### src/rtl/warp_scheduler.sv
// Round-robin warp scheduler: picks an unfinished warp, steps it through one
// instruction (FETCH..UPDATE), then yields to the next unfinished warp.
package warp_scheduler_pkg;
  typedef enum logic [2:0] {
    WARP_IDLE, WARP_FETCH, WARP_DECODE, WARP_REQUEST, WARP_WAIT, WARP_EXECUTE, WARP_UPDATE
  } warp_state_t;
endpackage

// state    | meaning
// S_IDLE   | waiting for first start
// S_SELECT | one-cycle round-robin scan for an unfinished warp
// S_RUN    | active warp stepping through warp_state phases
// S_DONE   | every launched warp retired; waiting for start
module warp_scheduler
  import warp_scheduler_pkg::*;
#(
  parameter int NUM_WARPS = 4,
  parameter int WARP_W    = (NUM_WARPS > 1) ? $clog2(NUM_WARPS) : 1
) (
  input  logic                 clk,
  input  logic                 reset,
  input  logic                 start,
  input  logic [WARP_W:0]      num_warps_active,
  input  logic                 fetch_done,
  input  logic                 decoded_mem_access,
  input  logic                 decoded_ret,
  input  logic                 lsu_done,
  output logic [NUM_WARPS-1:0] warp_enable,
  output logic [WARP_W-1:0]    active_warp,
  output warp_state_t          warp_state,
  output logic [NUM_WARPS-1:0] warps_finished,
  output logic [31:0]          retired_count,
  output logic                 done
);

  typedef enum logic [1:0] {S_IDLE, S_SELECT, S_RUN, S_DONE} top_t;

  top_t                 top;
  logic [WARP_W-1:0]    rr_ptr;
  logic [WARP_W-1:0]    sel_slot;
  logic [WARP_W-1:0]    scan_idx;
  logic                 sel_found;
  logic [NUM_WARPS-1:0] launch_mask;
  logic [NUM_WARPS-1:0] sel_onehot;
  int                   n_launch;

  // Scan starts just past the last warp that ran, so every warp gets a turn.
  always_comb begin
    sel_found  = 1'b0;
    sel_slot   = '0;
    scan_idx   = '0;
    sel_onehot = '0;
    for (int i = 1; i <= NUM_WARPS; i++) begin
      scan_idx = WARP_W'((int'(rr_ptr) + i) % NUM_WARPS);
      if (!sel_found && !warps_finished[scan_idx]) begin
        sel_found = 1'b1;
        sel_slot  = scan_idx;
      end
    end
    sel_onehot[sel_slot] = 1'b1;
  end

  always_comb begin
    launch_mask = '0;
    n_launch    = int'(num_warps_active);
    if (n_launch > NUM_WARPS) n_launch = NUM_WARPS;
    for (int i = 0; i < NUM_WARPS; i++) launch_mask[i] = (i < n_launch);
  end

  always_ff @(posedge clk) begin
    if (reset) begin
      top            <= S_IDLE;
      warp_state     <= WARP_IDLE;
      warp_enable    <= '0;
      active_warp    <= '0;
      warps_finished <= '0;
      retired_count  <= '0;
      done           <= 1'b0;
      rr_ptr         <= WARP_W'(NUM_WARPS - 1);
    end else begin
      case (top)
        S_IDLE, S_DONE: begin
          if (start) begin
            top            <= S_SELECT;
            warps_finished <= ~launch_mask;
            retired_count  <= '0;
            done           <= 1'b0;
            rr_ptr         <= WARP_W'(NUM_WARPS - 1);
          end
        end
        S_SELECT: begin
          if (sel_found) begin
            top         <= S_RUN;
            active_warp <= sel_slot;
            rr_ptr      <= sel_slot;
            warp_enable <= sel_onehot;
            warp_state  <= WARP_FETCH;
          end else begin
            top  <= S_DONE;
            done <= 1'b1;
          end
        end
        S_RUN: begin
          case (warp_state)
            WARP_FETCH:   if (fetch_done) warp_state <= WARP_DECODE;
            WARP_DECODE:  warp_state <= WARP_REQUEST;
            WARP_REQUEST: warp_state <= decoded_mem_access ? WARP_WAIT : WARP_EXECUTE;
            WARP_WAIT:    if (lsu_done) warp_state <= WARP_UPDATE;
            WARP_EXECUTE: warp_state <= WARP_UPDATE;
            WARP_UPDATE: begin
              retired_count <= retired_count + 32'd1;
              if (decoded_ret) warps_finished[active_warp] <= 1'b1;
              top         <= S_SELECT;
              warp_state  <= WARP_IDLE;
              warp_enable <= '0;
            end
            default: begin
              top         <= S_SELECT;
              warp_state  <= WARP_IDLE;
              warp_enable <= '0;
            end
          endcase
        end
        default: top <= S_IDLE;
      endcase
    end
  end

endmodule

### config.mk
export PLATFORM = ihp-sg13g2
export DESIGN_NAME = warp_scheduler
export DESIGN_NICKNAME = d
export VERILOG_FILES = /design/src/rtl/warp_scheduler.sv
export SDC_FILE = /design/constraint.sdc
export NUM_CORES = 1
export LEC_CHECK = 0
export ABC_AREA = 1
export BUFFER_PORTS_ARGS = -buffer_cell sg13g2_buf_1
export CORE_MARGIN = 22
export CORE_UTILIZATION = 34
export DETAILED_ROUTE_END_ITERATION = 7
export GPL_TIMING_DRIVEN = 0
export SLEW_MARGIN = 20
export SYNTH_ARGS = -nofsm -noshare
export SYNTH_HDL_FRONTEND = slang
export SYNTH_SLANG_ARGS = --single-unit
export TNS_END_PERCENT = 50
### constraint.sdc
create_clock -name clk -period 2.12 [get_ports clk]
set_clock_uncertainty 0.05 [all_clocks]
set_input_delay 0 -clock clk [delete_from_list [all_inputs] [get_ports clk]]
set_output_delay 0 -clock clk [all_outputs]
set_load 0.05 [all_outputs]
==> results of run 1 <==
tightest hold or removal path, cell delays in order:
cell and delay [ns]:
buf_1 0.06, nand2_1 0.05, a22oi_1 0.09, a21oi_1 0.08
cell usage in the layout (no fill, tap or decap):
master         count
a21o_1             2
a21oi_1           22
a221oi_1           3
a22oi_1            4
and2_1             1
and3_1             2
buf_1             87
buf_2              2
buf_4             10
dfrbpq_1          44
dfrbpq_2           6
dlygate4sd3_1      4
inv_1             54
inv_2              3
nand2_1           44
nand2_2            5
nand2b_1           3
nand3_1            5
nand3b_1           2
nand4_1            4
nor2_1            56
nor2_2             6
nor2b_1            5
nor2b_2            1
nor3_1            31
nor3_2             4
nor4_1             1
o21ai_1           28
tiehi             50
xnor2_1            1
power groups by stage:
stage / registers (mW) / clock network [mW] / logic (mW)
2_1_floorplan: 1.47 / 0 / 0.245
3_3_place_gp: 1.40 / 0 / 0.407
3_5_place_dp: 1.40 / 0 / 0.424
4_1_cts: 1.38 / 0.399 / 0.433
5_1_grt: 1.39 / 0.431 / 0.505
6_report: 1.38 / 0.375 / 0.452
cell families after synthesis:
family	synth area share
xor gates and xnor gates	0.00304
other	0.00152
buffers and inverters	0.0676
AOI/OAI and AO/OA	0.118
and+or+nand+nor	0.297
DFF	0.513
metal layers:
layer   wire, um  up-vias
Metal3      3830       38
Metal2      5440     1061
Metal5         0        -
Metal4       200        0
Metal1         -     1394
timing repair:
| action | in CTS | in global routing |
|---|---|---|
| endpoints found under the setup margin | 8 | 15 |
| resized for setup | 0 | 14 |
| setup buffers | 3 | 19 |
| pin swaps | 3 | 15 |
| hold endpoints to repair | 4 | 0 |
| hold buffers | 4 | 0 |
sequential cells by signal, summed over array words and instances (netlist names):
register        flops
top                 2
warp_state          3
warps_finished      4
warp_enable         4
rr_ptr              2
done                1
active_warp         2
retired_count      32
cell usage after synthesis (4+ instances only):
| cell type | count |
|---|---|
| nor3_1 | 31 |
| nand4_1 | 4 |
| o21ai_1 | 28 |
| nor2b_1 | 5 |
| a22oi_1 | 4 |
| nor3_2 | 4 |
| nand2_1 | 46 |
| nand3_1 | 5 |
| dfrbpq_1 | 50 |
| a21oi_1 | 22 |
| buf_1 | 6 |
| nor2_1 | 59 |
| inv_1 | 50 |
layout make-up:
| class | instances | area [um^2] |
|---|---|---|
| Inverter | 51 | 283 |
| Fill cell | 902 | 7820 |
| Buffer | 6 | 43.5 |
| Sequential cell | 50 | 2460 |
| Tie cell | 50 | 363 |
| Clock buffer | 9 | 131 |
| Timing Repair Buffer | 88 | 686 |
| Clock inverter | 6 | 32.7 |
| Multi-Input combinational cell | 230 | 2020 |
stage by stage:
step	setup WS [ns]	instance area, um^2	util
4_1_cts	0.0174	5840	0.422
3_3_place_gp	-0.109	5530	0.400
2_1_floorplan	0.0481	5130	-
6_report	0.109	6020	0.435
5_1_grt	-0.102	6020	0.435
3_5_place_dp	-0.151	5580	0.404
how the worst max path moves through the flow:
| stage | end | cells after the start | startpoint |
|---|---|---|---|
| after floorplan | retired_count[31]$_SDFFE_PP0P_ | 13 | retired_count[8]$_SDFFE_PP0P_ |
| after global placement | retired_count[31]$_SDFFE_PP0P_ | 13 | retired_count[0]$_SDFFE_PP0P_ |
| after detailed placement | retired_count[31]$_SDFFE_PP0P_ | 13 | retired_count[0]$_SDFFE_PP0P_ |
| after CTS | warp_enable[2]$_SDFFE_PP0P_ | 16 | rr_ptr[0]$_SDFFE_PP1P_ |
| after global routing | retired_count[31]$_SDFFE_PP0P_ | 15 | retired_count[8]$_SDFFE_PP0P_ |
| final | retired_count[31]$_SDFFE_PP0P_ | 15 | retired_count[8]$_SDFFE_PP0P_ |
==> impl_metrics.toml, run 1 <==
[critical_path]
cp_max_fo = 4
start_kind = "flip-flop"
crit_buf_inv = 2
max_stage_delay_ns = 0.23
r2r_cells = 15
critical_path.slowest_cell = "dfrbpq_1"
cpMostUsedCell = "nor3_2"
critPathArrivalTime_ns = 2.07
worstReg2RegStart = "retired_count[8]$_SDFFE_PP0P_"
regToRegSetupSlack_ns = 0.11
crit_family = "simple AND/OR/NAND/NOR gates"
crit_required_ns = 2.18
path_class = "flip-flop to flip-flop"
cp-end-kind = "flip-flop"
crit_chain = "nand2_2 -> nor2_1 -> nand3_1 -> nor3_2 -> nand4_1 -> buf_2 -> nor3_2 -> nand4_1 -> nor3_2 -> nand3_1 -> buf_4 -> nor3_2 -> nand2_2 -> nand2b_1 -> nor2b_2"
rr_endpoint = "retired_count[31]$_SDFFE_PP0P_"

[sta]
rsz0062_at_grt = "yes"
period_needed_ns = 2.01
period_share = 0.948
slew_violations = 0
finalSetupTns_ns = 0
max_freq_ghz = 0.497
finalHoldWorstSlack_ns = 0.0370
tightest_slew_ns = 0.239
hold_violations = 0
finalSetupViolations = 0
drv_fanout = 0
relSlewSlack = 0.905

[drt]
drt_first_pass_iters = 4
wire_per_inst_um = 19.3
vias_per_cell = 5.09
drt-total-wl_um = 9470
via_count = 2493
drt_iter0_markers = 128
drtAntennaViolNets = 0
drc = 0

[floorplanning]
rows = 31
die_x_um = 163
io_pins = 56
coreArea_um2 = 13800
tap_cells = 0
dieArea_um2 = 26400
chipHeight_um = 163
start_util = 0.345

[min_path]
hp-class = "input port to flip-flop"
worstHoldStart = "num_warps_active[1]"
hold_depth = 4
hold_path_end = "warps_finished[2]$_SDFFE_PP0P_"

[logic_synthesis]
yosys.area.top_type = "dfrbpq_1"
syn_area_per_cell_um2 = 14.1
seq_area_frac_synth = 0.513
syn_inst = 338
syn-cell-area_um2 = 4780
synthTopCellsByArea = "dfrbpq_1 (51%), nor2_1 (9.0%), nand2_1 (7.0%)"
synthDistinctLibCells = 26
synth-seq-cells = 50
synth_top_area_frac = 0.513
ys.flop_type = "dfrbpq_1"
synth_warnings = 1

[layout]
diodes = 0
drive_above_1_share = 0.0755
layout.nets = 496
syn2layout_area_growth_pct = 25.9
stdcell_count = 490

[power]
p_seq_frac = 0.626
leakage_nw = 499
finalPower_mw = 2.21
comb_power_share = 0.204
intPower_mw = 1.65
ir_worst_vdd_mv = 8.08
swShare = 0.255
netSwitchingPower_mw = 0.563
clock_power_share = 0.170
powerDensity_nw_per_um2 = 368

[global_routing]
grt_pass1_wl_um = 15200
metal4_usage = 0
grt_util_all_layers = 0.0508
antenna_found_initial = 0
grt.overflow.total = 0
grt-busiest-layer = "Metal2"
grt_pass1_vias = 2455
metal2_usage = 0.138
grt_max_degree = 9
grt_use_metal3 = 0.0728

[placement]
port_buffers = 55
gp_congestion = 0.498
place_hpwl_um = 7620
dp.cells = 449

[outcome]
status = "complete, no violations"

[clock_network]
clk_latency_ns = 0.23
cts.sinks = 50
cts_max_level = 3
cts_tree = "done"
clk_pin_slew_ns = 0.05
cts_buffers = 9
clock-root-buffer = "buf_4"
cts_max_path_buffers = 2

[flow_run]
cap_violations = 0
(Power assumes the default switching activity.)
==> run 2, diff against run 1 <==
- ABC_CLOCK_PERIOD_IN_PS: default -> 2120
- CORE_UTILIZATION: 34 -> 55
- PLACE_DENSITY: default -> 0.81
==> run 2 against run 1 <==
- non-clock buffer count rose by 4
- total power fell by 0.41%
- die area down 29%
- combinational power shrank 1%
- critical path depth down 1
- register-to-register slack better by 0.05 ns
- sequential power hardly changed
- utilization rose by 28 points
- first-iteration DRC count grew 27%
- critical path type unchanged
- critical endpoint unchanged
- highest routed layer unchanged
==> impl_metrics.toml, run 2 (synthesis gave the netlist of run 1 again) <==
[outcome]
status = "complete, no violations"

[drt]
drc = 0
vias_per_cell = 5.28
drt-total-wl_um = 9600
wire_per_inst_um = 19.4
drt_iter0_markers = 162
via_count = 2607
drtAntennaViolNets = 0
drt_first_pass_iters = 4

[clock_network]
clk_pin_slew_ns = 0.05
cts_buffers = 9
clock-root-buffer = "buf_4"
cts_max_path_buffers = 2
clk_latency_ns = 0.23
cts_max_level = 3
cts_tree = "done"
cts.sinks = 50

[critical_path]
path_class = "flip-flop to flip-flop"
critPathArrivalTime_ns = 2.02
worstReg2RegStart = "retired_count[5]$_SDFFE_PP0P_"
cp-end-kind = "flip-flop"
rr_endpoint = "retired_count[31]$_SDFFE_PP0P_"
r2r_cells = 14
crit_required_ns = 2.19
start_kind = "flip-flop"
cp_max_fo = 4
regToRegSetupSlack_ns = 0.16

[power]
leakage_nw = 166
intPower_mw = 1.64
netSwitchingPower_mw = 0.559
swShare = 0.254
comb_power_share = 0.203
powerDensity_nw_per_um2 = 365
p_seq_frac = 0.629
clock_power_share = 0.168
ir_worst_vdd_mv = 12.5
finalPower_mw = 2.20

[layout]
multiInputGateArea_um2 = 2020
final.fill_count = 448
drive_above_1_share = 0.0830
diodes = 0
regArea_um2 = 2470
layout.nets = 500
syn2layout_area_growth_pct = 26.4
layout_common_cells = "buf_1 (92), nor2_1 (57), inv_1 (54)"
top_register = "retired_count"
final_common_cell = "buf_1"
top_regs = "retired_count x32, warp_enable x4, warps_finished x4"
largest_reg_flops = 32
stdcell_count = 494

[sta]
period_share = 0.924
rsz0062_at_grt = "no"
relSlewSlack = 0.887
hold_violations = 0
max_freq_ghz = 0.511
slew_violations = 0
period_needed_ns = 1.96
tightest_slew_ns = 0.283
drv_fanout = 0
finalSetupViolations = 0

[flow_run]
cap_violations = 0

[global_routing]
grt_max_degree = 9
grt_pass1_vias = 2502
grt.overflow.total = 0
grt_util_all_layers = 0.0696
antenna_found_initial = 0
grt_pass1_wl_um = 15000

[min_path]
worstHoldStart = "num_warps_active[2]"
hold_path_end = "warps_finished[2]$_SDFFE_PP0P_"
hold_depth = 4
hp-class = "input port to flip-flop"

[placement]
port_buffers = 55
gp_congestion = 0.507
place_hpwl_um = 7260
dp.cells = 449

[floorplanning]
dieArea_um2 = 18800
start_util = 0.566
chipHeight_um = 137
io_pins = 56
rows = 24
coreArea_um2 = 8450
die_x_um = 137
tap_cells = 0
[run 2: final cells by class]
class	instances	area share
flip-flops and latches	50	0.409
multi-input cells	230	0.334
repair buffers	92	0.116
tie cells	50	0.0601
inverters	51	0.0469
clock buffers	9	0.0216
plain buffers	6	0.00721
clock inverters	6	0.00541
[run 2: worst max path at each step]
stage,end,start,slack [ns]
finish,retired_count[31]$_SDFFE_PP0P_,retired_count[5]$_SDFFE_PP0P_,0.16
global route,retired_count[29]$_SDFFE_PP0P_,top[1]$_SDFFE_PP0P_,0.003
CTS,retired_count[21]$_SDFFE_PP0P_,retired_count[8]$_SDFFE_PP0P_,0.03
detailed placement,retired_count[31]$_SDFFE_PP0P_,retired_count[0]$_SDFFE_PP0P_,-0.24
global placement,retired_count[31]$_SDFFE_PP0P_,retired_count[0]$_SDFFE_PP0P_,-0.10
floorplan,retired_count[31]$_SDFFE_PP0P_,retired_count[8]$_SDFFE_PP0P_,0.05
[run 2: critical path, cell delays in order (launching register included)]
cell and delay [ns]:
dfrbpq_2 0.21, nand2_1 0.06, nor2_1 0.07, nand3_1 0.12, nor3_2 0.13, nand4_1 0.10, buf_2 0.11, nor3_2 0.11
nand4_1 0.17, nor3_2 0.14, nand3_1 0.15, nor3_2 0.19, nand2_2 0.09, nand2b_1 0.05, nor2b_2 0.09
[run 2: repair_timing]
item	in CTS	in global routing
setup buffers	14	15
gates resized for setup	1	17
setup endpoints to repair	9	17
hold buffers	3	0
pin swaps	5	9
hold endpoints to repair	3	0
[run 2: per-layer routing]
layer | GRT usage | vias to the layer above | wire length, um
Metal1 | - | 1402 | -
Metal2 | 0.192 | 1136 | 5380
Metal3 | 0.0964 | 69 | 3780
Metal4 | 0.00295 | 0 | 438
Metal5 | 0 | - | 0
[run 2: power by group through the flow]
| stage | clock [mW] | sequential, mW | combinational [mW] |
|---|---|---|---|
| finish | 0.371 | 1.38 | 0.447 |
| global route | 0.416 | 1.39 | 0.504 |
| CTS | 0.384 | 1.38 | 0.429 |
| detailed placement | 0 | 1.40 | 0.421 |
| global placement | 0 | 1.40 | 0.402 |
| floorplan | 0 | 1.47 | 0.245 |
[run 2: per-stage QoR]
| step | cell area (um^2) | setup slack, ns | util | hold WS, ns | setup TNS [ns] |
|---|---|---|---|---|---|
| finish | 6040 | 0.162 | 0.715 | 0.0195 | 0 |
| global route | 6040 | 0.00266 | 0.715 | 0.0176 | 0 |
| detailed placement | 5580 | -0.235 | 0.661 | 0.170 | -0.953 |
| floorplan | 5130 | 0.0481 | - | 0.00872 | 0 |
| CTS | 5900 | 0.0336 | 0.699 | 0.00282 | 0 |
| global placement | 5530 | -0.104 | 0.655 | 0.164 | -0.173 |
==> run 3, diff against run 2 <==
==> constraint.sdc (replaced) <==
create_clock -name clk -period 2.12 [get_ports clk]
set_clock_uncertainty 0.05 [all_clocks]
set_input_delay 0.53 -clock clk [delete_from_list [all_inputs] [get_ports clk]]
set_output_delay 0.53 -clock clk [all_outputs]
set_load 0.05 [all_outputs]
==> run 3 against run 2 <==
- total power shrank 0.17%
- sequential cell count is the same
- global-route usage shrank 0.095 points
- worst hold slack gained 0.22 ns
- setup slack gained 0.013 ns
- sequential power is essentially flat
- critical endpoint unchanged
- largest power group unchanged
- highest routed layer unchanged
==> impl_metrics.toml, run 3 (synthesis gave the netlist of run 1 again) <==
[outcome]
status = "complete, no violations"

[floorplanning]
dieArea_um2 = 18800
rows = 24
die_x_um = 137
tap_cells = 0
io_pins = 56
coreArea_um2 = 8450
start_util = 0.566
chipHeight_um = 137

[global_routing]
grt.overflow.total = 0
grt_util_all_layers = 0.0687
antenna_found_initial = 0
grt_max_degree = 9
grt_pass1_wl_um = 14900
grt_pass1_vias = 2478

[clock_network]
cts.sinks = 50
cts_max_path_buffers = 2
cts_max_level = 3
clk_latency_ns = 0.23
hold_buffers = 0
clock-root-buffer = "buf_4"
cts_buffers = 9
clk_pin_slew_ns = 0.05
cts_tree = "done"

[power]
ir_worst_vdd_mv = 12.5
leakage_nw = 167
finalPower_mw = 2.20
powerDensity_nw_per_um2 = 366

[sta]
finalHoldWorstSlack_ns = 0.242
slew_violations = 0
rsz0062_at_grt = "no"
tightest_slew_ns = 0.289
worst_slack_ns = 0.176
period_share = 0.917
max_freq_ghz = 0.514
period_needed_ns = 1.94
relSlewSlack = 0.885
finalSetupViolations = 0
hold_violations = 0
drv_fanout = 0
finalSetupTns_ns = 0

[layout]
top_register = "retired_count"
final_common_cell = "buf_1"
layout.nets = 499
largest_reg_flops = 32
postLayoutCellArea_um2 = 6010
drive_above_1_share = 0.0832
regArea_um2 = 2470
multiInputGateArea_um2 = 2020
syn2layout_area_growth_pct = 25.7
stdcell_count = 493
top_regs = "retired_count x32, warp_enable x4, warps_finished x4"
layout_common_cells = "buf_1 (94), nor2_1 (57), inv_1 (54)"
final_core_util = 0.711
diodes = 0
final.fill_count = 452

[critical_path]
start_kind = "flip-flop"
critPathArrivalTime_ns = 2.01
path_class = "flip-flop to flip-flop"
crit_required_ns = 2.19
cp-end-kind = "flip-flop"
cp_max_fo = 4

[drt]
wl_metal4_um = 288
drt_iter0_markers = 152
wire_per_inst_um = 19.3
vias_per_cell = 5.23
wl_metal3_um = 3750
via_count = 2578
drt_first_pass_iters = 4
drt-total-wl_um = 9530
wl_metal2_um = 5500
drtAntennaViolNets = 0
drc = 0

[placement]
place_area_um2 = 5580
place_hpwl_um = 7260
gp_congestion = 0.507
port_buffers = 55
dp.cells = 449
place_ws_ns = -0.384

[min_path]
hp-class = "flip-flop to flip-flop"

[flow_run]
cap_violations = 0
[run 3: changes by cell type in the layout (fill, tap and decap cells not counted), sizes merged]
| cell | previous run | this run |
|---|---|---|
| buf | 104 | 106 |
| dlygate4sd3 | 3 | 0 |
[run 3: repair_timing]
action / 4_1_cts / 5_1_grt
setup endpoints to repair: 9 / 17
pin swaps: 5 / 9
cloned: 0 / 0
resized for setup: 1 / 17
setup buffers: 14 / 17
[run 3: metal layers]
| metal | global-route usage | share of wire | vias up |
|---|---|---|---|
| Metal2 | 0.190 | 0.58 | 1116 |
| Metal5 | 0 | 0 | - |
| Metal4 | 0 | 0.030 | 0 |
| Metal3 | 0.0971 | 0.39 | 61 |
| Metal1 | - | - | 1401 |
[run 3: worst paths after layout]
| path | endpoint | start | cells past startpoint | slack, ns |
|---|---|---|---|---|
| min reg2reg | retired_count[10]$_SDFFE_PP0P_ | retired_count[10]$_SDFFE_PP0P_ | 1 | 0.24 |
| max | retired_count[31]$_SDFFE_PP0P_ | retired_count[5]$_SDFFE_PP0P_ | 14 | 0.18 |
| min | retired_count[10]$_SDFFE_PP0P_ | retired_count[10]$_SDFFE_PP0P_ | 1 | 0.24 |
| max reg2reg | retired_count[31]$_SDFFE_PP0P_ | retired_count[5]$_SDFFE_PP0P_ | 14 | 0.18 |
[run 3: worst max-delay path, cell delays in order (launching register included)]
cell and delay, ns:
dfrbpq_2 0.21, nand2_1 0.06, nor2_1 0.07, nand3_1 0.12, nor3_2 0.13, nand4_1 0.10, buf_2 0.11, nor3_2 0.11
nand4_1 0.16, nor3_2 0.13, nand3_1 0.14, nor3_2 0.19, nand2_2 0.09, nand2b_1 0.05, nor2b_2 0.09
[run 3: where the power goes]
| part | switching [mW] | internal (mW) |
|---|---|---|
| logic | 0.317 | 0.123 |
| registers | 0.0349 | 1.35 |
| clock network | 0.208 | 0.165 |
| total | 0.561 | 1.64 |
[run 3: layout make-up]
cell class,count,area share
sequential,50,0.411
timing repair buffer,91,0.111
tie,50,0.0604
clock buffer,9,0.0218
clock inverter,6,0.00544
multi-input combinational,230,0.336
buffer,6,0.00725
inverter,51,0.0471
